`config.mk`:
```
export PLATFORM = asap7
export DESIGN_NAME = drenaje_salidas
export DESIGN_NICKNAME = d
export VERILOG_FILES = /design/src/rtl/drenaje_salidas_pkg.sv /design/src/rtl/drenaje_salidas_contador.sv /design/src/rtl/drenaje_salidas.sv
export SDC_FILE = /design/constraint.sdc
export NUM_CORES = 1
export LEC_CHECK = 0
export ABC_AREA = 1
export BUFFER_PORTS_ARGS = -buffer_cell BUFx2_ASAP7_75t_R
export CAP_MARGIN = 0
export CORE_MARGIN = 1
export CORE_UTILIZATION = 30
export CORNER = WC
export DETAILED_ROUTE_END_ITERATION = 7
export GPL_TIMING_DRIVEN = 0
export HOLD_SLACK_MARGIN = 10.0
export MAX_ROUTING_LAYER = M5
export REMOVE_ABC_BUFFERS = 1
export SYNTH_ARGS = -nofsm -noshare
export SYNTH_HDL_FRONTEND = slang
export SYNTH_SLANG_ARGS = --single-unit
```
`constraint.sdc`:
```
# times in ps, capacitances in fF
create_clock -name clk -period 337 [get_ports clk]
set_clock_uncertainty 10 [all_clocks]
set_input_delay 50.55 -clock clk [delete_from_list [all_inputs] [get_ports clk]]
set_output_delay 50.55 -clock clk [all_outputs]
set_load 3 [all_outputs]
```
`src/rtl/drenaje_salidas_pkg.sv`:
```
// rtl/drenaje_salidas_pkg.sv - shared constants, state encoding and arbitration helper for the output drain
package drenaje_salidas_pkg;

  localparam int DATA_W   = 6;
  localparam int DEST_BIT = 4;
  localparam int CNT_W    = 8;

  localparam logic D0 = 1'b0;
  localparam logic D1 = 1'b1;

  localparam logic [1:0] ST_IDLE = 2'd0;
  localparam logic [1:0] ST_READ = 2'd1;
  localparam logic [1:0] ST_CAPT = 2'd2;
  localparam logic [1:0] ST_HOLD = 2'd3;

  typedef enum logic [1:0] {
    IDLE = ST_IDLE,
    READ = ST_READ,
    CAPT = ST_CAPT,
    HOLD = ST_HOLD
  } state_t;

  // Round-robin when both sides have data, otherwise whichever side is non-empty.
  function automatic logic pick_src(input logic empty0, input logic empty1, input logic rr_last);
    if (!empty0 && !empty1) begin
      return ~rr_last;
    end
    return empty0 ? D1 : D0;
  endfunction

endpackage

```
`src/rtl/drenaje_salidas_contador.sv`:
```
// rtl/drenaje_salidas_contador.sv - saturating up-counter with increment enable
module contador_sat #(
  parameter int W = 8
) (
  input  logic         clk,
  input  logic         resetn,
  input  logic         inc,
  output logic [W-1:0] count
);

  always_ff @(posedge clk) begin
    if (!resetn) begin
      count <= '0;
    end else if (inc && (count != {W{1'b1}})) begin
      count <= count + 1'b1;
    end
  end

endmodule

```
`src/rtl/drenaje_salidas.sv`:
```
// rtl/drenaje_salidas.sv - round-robin drain of the D0/D1 output FIFOs onto one valid/ready stream
module drenaje_salidas
  import drenaje_salidas_pkg::*;
#(
  parameter int DATA_W   = drenaje_salidas_pkg::DATA_W,
  parameter int DEST_BIT = drenaje_salidas_pkg::DEST_BIT,
  parameter int CNT_W    = drenaje_salidas_pkg::CNT_W
) (
  input  logic              clk,
  input  logic              reset,
  input  logic              enable,
  input  logic              empty_d0,
  input  logic              empty_d1,
  input  logic [DATA_W-1:0] data_out0,
  input  logic [DATA_W-1:0] data_out1,
  output logic              pop_D0,
  output logic              pop_D1,
  output logic [DATA_W-1:0] out_data,
  output logic              out_src,
  output logic              out_valid,
  input  logic              out_ready,
  output logic [CNT_W-1:0]  count_d0,
  output logic [CNT_W-1:0]  count_d1,
  output logic              misroute_err
);

  state_t            state;
  state_t            state_nxt;
  logic              sel;
  logic              rr_last;
  logic              start;
  logic [DATA_W-1:0] rd_data;

  assign start   = enable && !(empty_d0 && empty_d1);
  assign rd_data = (sel == D1) ? data_out1 : data_out0;

  always_ff @(posedge clk) begin
    if (!reset) begin
      state        <= IDLE;
      sel          <= D0;
      rr_last      <= D1;
      out_data     <= '0;
      out_src      <= 1'b0;
      out_valid    <= 1'b0;
      misroute_err <= 1'b0;
    end else begin
      state <= state_nxt;
      case (state)
        IDLE: begin
          if (start) begin
            sel <= pick_src(empty_d0, empty_d1, rr_last);
          end
        end
        READ: rr_last <= sel;
        CAPT: begin
          out_data  <= rd_data;
          out_src   <= sel;
          out_valid <= 1'b1;
          if (rd_data[DEST_BIT] != sel) begin
            misroute_err <= 1'b1;
          end
        end
        HOLD: begin
          if (out_ready) begin
            out_valid <= 1'b0;
          end
        end
        default: ;
      endcase
    end
  end

  // Pops are Moore outputs of READ, so a strobe lasts exactly one cycle.
  always_comb begin
    state_nxt = state;
    pop_D0    = 1'b0;
    pop_D1    = 1'b0;
    case (state)
      IDLE: if (start) state_nxt = READ;
      READ: begin
        pop_D0    = (sel == D0);
        pop_D1    = (sel == D1);
        state_nxt = CAPT;
      end
      CAPT: state_nxt = HOLD;
      HOLD: if (out_ready) state_nxt = IDLE;
      default: state_nxt = IDLE;
    endcase
  end

  contador_sat #(.W(CNT_W)) u_count_d0 (
    .clk    (clk),
    .resetn (reset),
    .inc    ((state == CAPT) && (sel == D0)),
    .count  (count_d0)
  );

  contador_sat #(.W(CNT_W)) u_count_d1 (
    .clk    (clk),
    .resetn (reset),
    .inc    ((state == CAPT) && (sel == D1)),
    .count  (count_d1)
  );

endmodule

```
==> impl_metrics.ini, run 1 <==
[status]
status = complete, but fails checks
violations = negative setup slack

[timing]
maxSlewViolCount = 0
rsz0062_at_grt = true
hold_viol_final = 0
fin_crit_sh_pct = 104
timing.setup.tns_ps = -106
period_needed_ps = 352
worst_pin_slew_ps = 231
hold-worst-slack_ps = 18.6
finalSetupViolCount = 11
setup_slack_ps = -15.2
relSlewSlack_pct = 27.9
fmaxAchievable_mhz = 2840

[floorplanning]
die_x_um = 10.9
ios = 45
rows = 32
coreArea_um2 = 76.0
dieHeight_um = 10.9
initial_utilization_pct = 31.1
die-area_um2 = 118

[worst_setup_path]
regToRegStartpoint = state[1]
crit_type = reg -> reg
crit_path_end = u_count_d0.count[1]
critPathCaptureType = flop
crit_fanout = 4
required_ps = 380
cp_data_arrival_time_ps = 395
worstRegToRegCells = 8
r2r_slack_ps = -15
crit-reg2reg-capture = u_count_d0.count[1]
startpoint_type = flop
critical_path.startpoint = state[1]

[finish]
fin_cells = 347
drive_gt1_share_pct = 45.2
nets = 301
n_antenna_cell = 0
area_delta_synth_final_pct = 41.3
stdcell_area_um2 = 33.4
nFillCells = 447

[placed_design]
place_area_um2 = 28.1
dp_cells = 297
post-dp-hpwl_um = 339
numPortBuffers = 44
place.gp.congestion = 0.546

[pwr]
power_leakage_nw = 462
power_density_nw_per_um2 = 5260
vdd_drop_max_mv = 1.14

[routing]
drtAntennaViolNets = 0
firstDrtPassIters = 3
drtIter0Drc = 35
wl_per_cell_um = 1.36
drt_wl_total_um = 472
vias = 1840
via_per_inst = 5.30
drcViolationCount = 0

[grt]
grt_overflow = 0
grt_max_degree = 19
grt_first_pass_wirelength_um = 773
grt_pass1_vias = 1739
grt_usage_pct = 6.55

[clock_tree]
clk_latency_ps = 74
cts_buffers = 5
h-tree-depth = 2
cts_root_buf = BUFx2
clock-sinks = 29
cts_buffer_depth = 2
cts_tree = built
clkTransAtPathRegs_ps = 44

[run]
cap_violations = 0

[yosys]
ys_top_cells_by_count = INVx1 (34), DFFHQNx1 (29), NAND2x1 (26), AOI21x1 (19), NOR2x1 (18)
synth_cell_type_count = 23
ys_seq_elements = 29
syn-cell-area_um2 = 23.6
yosysWarnings = 1
seq_area_frac_synth_pct = 35.8
postSynthAreaPerCell_um2 = 0.121
synth_flop_cell = DFFHQNx1
synth-async-reset-ratio_pct = 0
synthTopCellsByArea = DFFHQNx1 (36%), NAND2x1 (9.6%), AOI21x1 (9.4%)
synthCells = 196
synth.most_common_cell = INVx1
yosys.area.top_type = DFFHQNx1
yosys.area.top_type_share_pct = 35.8

[worst_hold_path]
hold_path_class = in -> reg
hp-start = data_out1[5]
==> logic make-up (layout without fill, tap and decap cells) <==
family / after synthesis / count (layout) / synth area share [%]
compound gates: 52 / 52 / 24.7
xor+xnor: 3 / 3 / 2.04
buf+inv: 45 / 132 / 10.1
flops: 29 / 29 / 35.8
simple gates: 67 / 67 / 27.4
==> timing repair <==
action / 4_1_cts / 5_1_grt
setup buffers: 28 / 10
endpoints found under the hold margin: 3 / 2
hold buffers: 5 / 2
pin swaps: 11 / 8
endpoints found under the setup margin: 25 / 28
resized for setup: 23 / 12
==> worst min path at each step <==
stage                          end  slack [ps]  cells after the start
6_report               out_data[5]          19                      3
5_1_grt                out_data[3]          13                      3
4_1_cts                out_data[5]          16                      3
3_5_place_dp          misroute_err          71                      1
3_3_place_gp          misroute_err          70                      1
2_1_floorplan  u_count_d0.count[0]          41                      2
==> per-stage QoR <==
step	util [%]	setup slack (ps)	power [mW]
2_1_floorplan	-	-59.4	0.112
3_3_place_gp	37.0	-102	0.121
3_5_place_dp	37.0	-105	0.121
4_1_cts	42.3	-19.8	0.174
5_1_grt	43.9	-25.2	0.181
6_report	43.9	-15.2	0.175
==> power breakdown <==
part	internal, mW	switching (mW)
sequential	0.0848	0.00210
clock	0.0183	0.0266
combinational	0.0214	0.0219
total	0.124	0.0506
==> worst max-delay path, stage by stage, from the launching register on <==
cell and delay, ps:
DFFHQNx2 104, BUFx6f 34, INVx4 10, NAND2x2 30
NOR2x2 28, OAI21x1 30, BUFx6f 43, OAI21x1 16
AOI21x1 25
==> registers in the layout (all words and copies together), names as in the netlist <==
register	cells
sel	1
out_data	6
out_src	1
u_count_d0.count	8
misroute_err	1
u_count_d1.count	8
out_valid	1
rr_last	1
state	2
==> cells in the final DEF, fill, tap and decap left out, types with 5 or more instances in the layout <==
cell	n
OAI21x1	15
AND3x1	8
NAND2x1	22
OA21x2	6
NOR2x1	15
NAND2x2	5
BUFx6f	11
DFFHQNx1	28
INVx1	31
NOR2x2	5
BUFx2	70
BUFx3	12
AOI21x1	19
AO21x1	7
==> area by class of cell <==
type | instances | area [um2] | area share, %
Multi-Input combinational cell | 122 | 13.3 | 39.9
Tap cell | 64 | 1.87 | 5.59
Clock buffer | 7 | 0.554 | 1.66
Timing Repair Buffer | 87 | 7.32 | 21.9
Inverter | 38 | 1.85 | 5.55
Sequential cell | 29 | 8.47 | 25.4
==> per-layer routing <==
layer | wire length [um] | global-route usage [%] | vias up
M3 | 227 | 9.88 | 74
M6 | 0 | - | 0
M7 | 0 | - | -
M2 | 191 | 10.7 | 950
M4 | 31 | 1.67 | 27
M5 | 22 | 2.40 | 0
M1 | - | - | 789
Power figures use the tool's default switching activity.
==> run 2: changes to the inputs <==
--- a/config.mk
+++ b/config.mk
@@ -15,7 +15,10 @@
 export GPL_TIMING_DRIVEN = 0
 export HOLD_SLACK_MARGIN = 10.0
 export MAX_ROUTING_LAYER = M5
+export PLACE_DENSITY = 0.58
 export REMOVE_ABC_BUFFERS = 1
 export SYNTH_ARGS = -nofsm -noshare
 export SYNTH_HDL_FRONTEND = slang
+export SYNTH_HIERARCHICAL = 1
+export SYNTH_MINIMUM_KEEP_SIZE = 0
 export SYNTH_SLANG_ARGS = --single-unit
==> run 2 against run 1 <==
Against the previous run: the run still ends with negative setup slack unresolved; design area shrank 0.22%; area after synthesis grew 5.8%; combinational power shrank 16%; register-to-register slack is essentially flat; critical path type unchanged.
==> impl_metrics.ini, run 2 <==
[pwr]
power_density_nw_per_um2 = 5810
vdd_drop_max_mv = 1.95
power_leakage_nw = 440

[placed_design]
post-place-ws_ps = -116
post-dp-hpwl_um = 343
dp_cells = 315
numPortBuffers = 44
place.gp.congestion = 0.546

[finish]
n_antenna_cell = 0
layout_common_cells = BUFx2 (70), INVx1 (36), NAND2x1 (33), DFFHQNx1 (27), NOR2x1 (18)
final_common_cell = BUFx2
top_regs = u_count_d0/count (8), u_count_d1/count (8), out_data (6)
drive_gt1_share_pct = 40.7
nets = 307
area_delta_synth_final_pct = 33.3
final_util_pct = 41.2
fin_cells = 356

[clock_tree]
cts_root_buf = BUFx2
clkTransAtPathRegs_ps = 52
cts_tree = built
h-tree-depth = 2
cts_buffers = 5
clk_latency_ps = 77
cts_buffer_depth = 2
clock-sinks = 29

[yosys]
synthCells = 210
ys_seq_elements = 29
yosys.area.top_type_share_pct = 33.8
yosys.area.top_type = DFFHQNx1
synth-async-reset-ratio_pct = 0
yosysWarnings = 34
ys_top_cells_by_count = INVx1 (38), NAND2x1 (33), DFFHQNx1 (29), NOR2x1 (20), AOI21x1 (17)
synth_flop_cell = DFFHQNx1
synth.most_common_cell = INVx1
syn-cell-area_um2 = 25.0
synth_cell_type_count = 26
postSynthAreaPerCell_um2 = 0.119
synthTopCellsByArea = DFFHQNx1 (34%), NAND2x1 (12%), AOI21x1 (7.9%)
seq_area_frac_synth_pct = 33.8

[routing]
firstDrtPassIters = 3
vias = 1870
drcViolationCount = 0
via_per_inst = 5.25
drtAntennaViolNets = 0
drtIter0Drc = 9
drt_wl_total_um = 462
wl_per_cell_um = 1.30

[grt]
grt_use_m3_pct = 9.62
use_m2_pct = 10.6
gr-max-usage-layer = M2
grt_pass1_vias = 1897
grt_max_degree = 15
global_route.usage.m4_pct = 1.40
grt_overflow = 0
grt_first_pass_wirelength_um = 793
grt_usage_pct = 6.33

[status]
status = complete, but fails checks
violations = negative setup slack

[floorplanning]
dieHeight_um = 11.1
die_x_um = 11.1
coreArea_um2 = 80.8
die-area_um2 = 124
initial_utilization_pct = 30.9
rows = 33
ios = 45

[worst_setup_path]
crit_type = reg -> reg
cpMostUsedCell = NOR2x1
worstRegToRegCells = 7
crit_fanout = 6
crit_chain = BUFx6f > NAND2x1 > INVx2 > OAI21x1 > NOR2x1 > BUFx3 > NOR2x1
required_ps = 381
cp_data_arrival_time_ps = 398
r2r_slack_ps = -17
critPathCaptureType = flop
critPathMaxStageDelay_ps = 116
startpoint_type = flop
cpMaxStageDelayCell = DFFHQNx2

[timing]
hold_viol_final = 0
maxSlewViolCount = 0
period_needed_ps = 354
fin_crit_sh_pct = 105
timing.setup.tns_ps = -128
worst_pin_slew_ps = 195
rsz0062_at_grt = true
relSlewSlack_pct = 39.0
setup_slack_ps = -16.6
finalSetupViolCount = 13
fmaxAchievable_mhz = 2830

[worst_hold_path]
hold_path_class = in -> reg
hold_depth = 4

[run]
cap_violations = 0
==> run 2: through the flow <==
step                      hold slack, ps  power (mW)  area [um2]
after global placement              69.4       0.119        29.3
after detailed placement            69.6       0.119        29.3
after global routing                10.3       0.200        33.3
after floorplan                     41.5       0.111        24.2
after CTS                           10.2       0.195        32.7
final                               13.1       0.194        33.3
==> run 2: layer usage <==
layer	vias up	wire length, um
M1	813	-
M2	967	197
M3	64	220
M4	26	21
M5	0	22
M6	0	0
M7	-	0
==> run 2: kinds of logic (layout without fill, tap and decap cells) <==
group | after synthesis | after routing | share of synthesized area [%]
flip-flops | 29 | 29 | 33.8
AND/OR/NAND/NOR | 80 | 80 | 30.3
buffers and inverters | 48 | 128 | 11.3
AO/OA/AOI/OAI | 51 | 51 | 23.3
XOR/XNOR | 2 | 2 | 1.28
==> run 2: power breakdown <==
group	switching, mW	internal [mW]
Sequential	0.00191	0.0844
Clock	0.0301	0.0403
Combinational	0.0200	0.0165
Total	0.0520	0.141
==> run 2: worst max-delay path, delay by kind of cell (launching register included) <==
family,cells,cell delay [ps]
buffers and inverters,3,100
DFF,1,116
and+or+nand+nor,3,72
AOI/OAI and AO/OA,1,31
==> run 2: worst paths after layout <==
path / start / end
worst max-delay path: sel / u_count_d0/count[0]
worst min-delay path: data_out0[5] / out_data[5]
worst max register to register: sel / u_count_d0/count[0]
worst min register to register: misroute_err / misroute_err
==> run 2: layout make-up <==
cell class / instances / area, um2
fill: 434 / 47.5
multi-input combinational: 133 / 13.8
sequential: 29 / 8.49
timing repair buffer: 77 / 5.96
inverter: 43 / 2.10
tap: 66 / 1.92
clock buffer: 7 / 0.919
clock inverter: 1 / 0.0729
==> run 2: what timing repair did <==
| action | in CTS | in global routing |
|---|---|---|
| resized for setup | 17 | 3 |
| endpoints found under the setup margin | 27 | 27 |
| setup buffers | 22 | 4 |
| pin swaps | 6 | 6 |
| hold buffers | 4 | 3 |
| hold endpoints to repair | 2 | 3 |
==> run 3: changes to the inputs <==
--- a/config.mk
+++ b/config.mk
@@ -5,10 +5,10 @@
 export SDC_FILE = /design/constraint.sdc
 export NUM_CORES = 1
 export LEC_CHECK = 0
-export ABC_AREA = 1
+export ABC_AREA = 0
 export BUFFER_PORTS_ARGS = -buffer_cell BUFx2_ASAP7_75t_R
-export CAP_MARGIN = 0
-export CORE_MARGIN = 1
+export CAP_MARGIN = 20
+export CORE_MARGIN = 1.5
 export CORE_UTILIZATION = 30
 export CORNER = WC
 export DETAILED_ROUTE_END_ITERATION = 7
==> run 3 against run 2 <==
Against the previous run: the run still ends with negative setup slack unresolved; area after synthesis shrank 9.9%; cell count down 15%; combinational power rose by 7.3%; utilization shrank 0.88 points; fmax shrank 5.5%; first-iteration DRC count grew to 5.9 times the previous value; die area is 9.9% higher; design area decreased by 12%; global-route usage shrank 0.83 points; critical endpoint is now u_count_d0/count[6]; largest power group unchanged.
==> impl_metrics.ini, run 3 <==
[clock_tree]
cts_buffer_depth = 2
cts_root_buf = BUFx2
h-tree-depth = 2
cts_buffers = 5
cts_tree = built
clock-sinks = 29
clk_latency_ps = 74
clkTransAtPathRegs_ps = 45

[yosys]
synth_cell_type_count = 25
syn-cell-area_um2 = 22.5
synth_flop_cell = DFFHQNx1
synth.most_common_cell = INVx1
synthTopCellsByArea = DFFHQNx1 (38%), OA211x2 (7.8%), INVx1 (7.0%)
yosys.area.top_type_share_pct = 37.6
yosys.area.top_type = DFFHQNx1
synthCells = 181
ys_top_cells_by_count = INVx1 (36), DFFHQNx1 (29), AO21x1 (17), OA211x2 (15), AND2x2 (12)
yosysWarnings = 34
seq_area_frac_synth_pct = 37.6
ys_seq_elements = 29
postSynthAreaPerCell_um2 = 0.124
synth-async-reset-ratio_pct = 0

[timing]
finalSetupViolCount = 10
fmaxAchievable_mhz = 2670
hold_viol_final = 0
relSlewSlack_pct = 58.5
hold-worst-slack_ps = 18.0
timing.setup.tns_ps = -240
setup_slack_ps = -37.2
period_needed_ps = 374
maxSlewViolCount = 0
rsz0062_at_grt = true
fin_crit_sh_pct = 111
worst_pin_slew_ps = 133

[finish]
layout_common_cells = BUFx2 (63), INVx1 (32), DFFHQNx1 (27), AO21x1 (17), OA211x2 (15)
final_common_cell = BUFx2
final_util_pct = 40.3
drive_gt1_share_pct = 52.5
stdcell_area_um2 = 29.2
seq_area_um2 = 8.49
top_regs = u_count_d0/count (8), u_count_d1/count (8), out_data (6)
nets = 259
multi_input_area_um2 = 10.6
nFillCells = 384
area_delta_synth_final_pct = 29.5
fin_cells = 304
n_antenna_cell = 0

[worst_setup_path]
startpoint_type = flop
critPathMaxStageDelay_ps = 102
crit_type = reg -> reg
cpMaxStageDelayCell = DFFHQNx2
cp_data_arrival_time_ps = 438
crit_fanout = 3
critPathCaptureType = flop
critPathTopFamily = simple AND/OR/NAND/NOR gates
cp_num_buf_inv = 2
required_ps = 401
crit_chain = BUFx6f > AND3x4 > INVx3 > OR4x1 > OR3x1 > OA211x2
critical_path.startpoint = sel
regToRegStartpoint = sel

[floorplanning]
rows = 31
die_x_um = 11.7
dieHeight_um = 11.7
ios = 45
initial_utilization_pct = 31.1
coreArea_um2 = 72.3
die-area_um2 = 136

[run]
cap_violations = 0

[grt]
grt_usage_pct = 5.51
grt_first_pass_wirelength_um = 734
grt_pass1_vias = 1632
grt_max_degree = 26
grt_overflow = 0

[routing]
drtIter0Drc = 53
via_per_inst = 5.44
drt_wl_total_um = 463
drtAntennaViolNets = 0
vias = 1653
wl_per_cell_um = 1.52
firstDrtPassIters = 2
drcViolationCount = 0

[placed_design]
post-dp-hpwl_um = 326
dp_cells = 270
post-place-ws_ps = -157
place.gp.congestion = 0.551
numPortBuffers = 44
place_area_um2 = 25.4

[pwr]
power_leakage_nw = 410
vdd_drop_max_mv = 1.64
pwr-share-seq_pct = 47.4
p_clk_share_pct = 31.4
power_density_nw_per_um2 = 6380
power.switching_mw = 0.0490
p_int_mw = 0.137
combPwrFrac_pct = 21.2
switching_share_pct = 26.3
total_power_mw = 0.186

[worst_hold_path]
hold_path_class = in -> reg
hp-start = enable

[status]
violations = negative setup slack
status = complete, but fails checks
run 3: cell types whose count changed after synthesis, sizes merged, moves of 5 or more:
| cell | delta |
|---|---|
| NOR2 | -15 |
| OAI21 | -8 |
| NAND2 | -35 |
| AOI21 | -13 |
| INV | -6 |
| BUF | +12 |
| OR4 | +5 |
| OA211 | +14 |
| OR3 | +5 |
| AND2 | +5 |
run 3: what timing repair did:
action / CTS / global route
pin swaps: 9 / 5
setup buffers: 18 / 8
setup endpoints to repair: 18 / 20
gates cloned: 0 / 0
gates resized for setup: 29 / 10
hold buffers: 1 / 0
endpoints found under the hold margin: 2 / 0
run 3: path summary, 6_finish.rpt:
path / endpoint / slack (ps) / cells past startpoint
max reg2reg: u_count_d0/count[6] / -37 / 6
min: sel / 18 / 3
min reg2reg: u_count_d0/count[7] / 74 / 1
max: u_count_d0/count[6] / -37 / 6
run 3: routing by layer:
layer / vias to the layer above / routed length [um] / track usage, %
M7: - / 0 / -
M6: 0 / 0 / -
M5: 0 / 8 / 0.970
M4: 19 / 48 / 2.73
M3: 93 / 202 / 7.61
M2: 830 / 203 / 9.45
M1: 711 / - / -
run 3: layout make-up:
cell class	count	area share, %
Clock buffer	8	2.75
Inverter	37	6.10
Multi-Input combinational cell	98	36.4
Sequential cell	29	29.1
Tap cell	62	6.20
Timing Repair Buffer	70	19.4
run 3: logic make-up after synthesis:
family                 Yosys count  synth area share (%)
AO/OA/AOI/OAI                   49                  24.6
XOR/XNOR                         2                  1.42
buffers and inverters           54                  16.8
flip-flops                      29                  37.6
AND/OR/NAND/NOR                 47                  19.6
run 3: power groups by stage:
stage	combinational, mW	clock (mW)	sequential (mW)
2_1_floorplan	0.0203	0	0.0920
3_3_place_gp	0.0291	0	0.0926
3_5_place_dp	0.0292	0	0.0926
4_1_cts	0.0384	0.0593	0.0882
5_1_grt	0.0416	0.0616	0.0883
6_report	0.0395	0.0584	0.0882
run 3: worst reg2reg max path: stages, from the launching register on:
cell      delay [ps]
DFFHQNx2         102
BUFx6f            34
AND3x4            40
INVx3             12
OR4x1             68
OR3x1             56
OA211x2           51
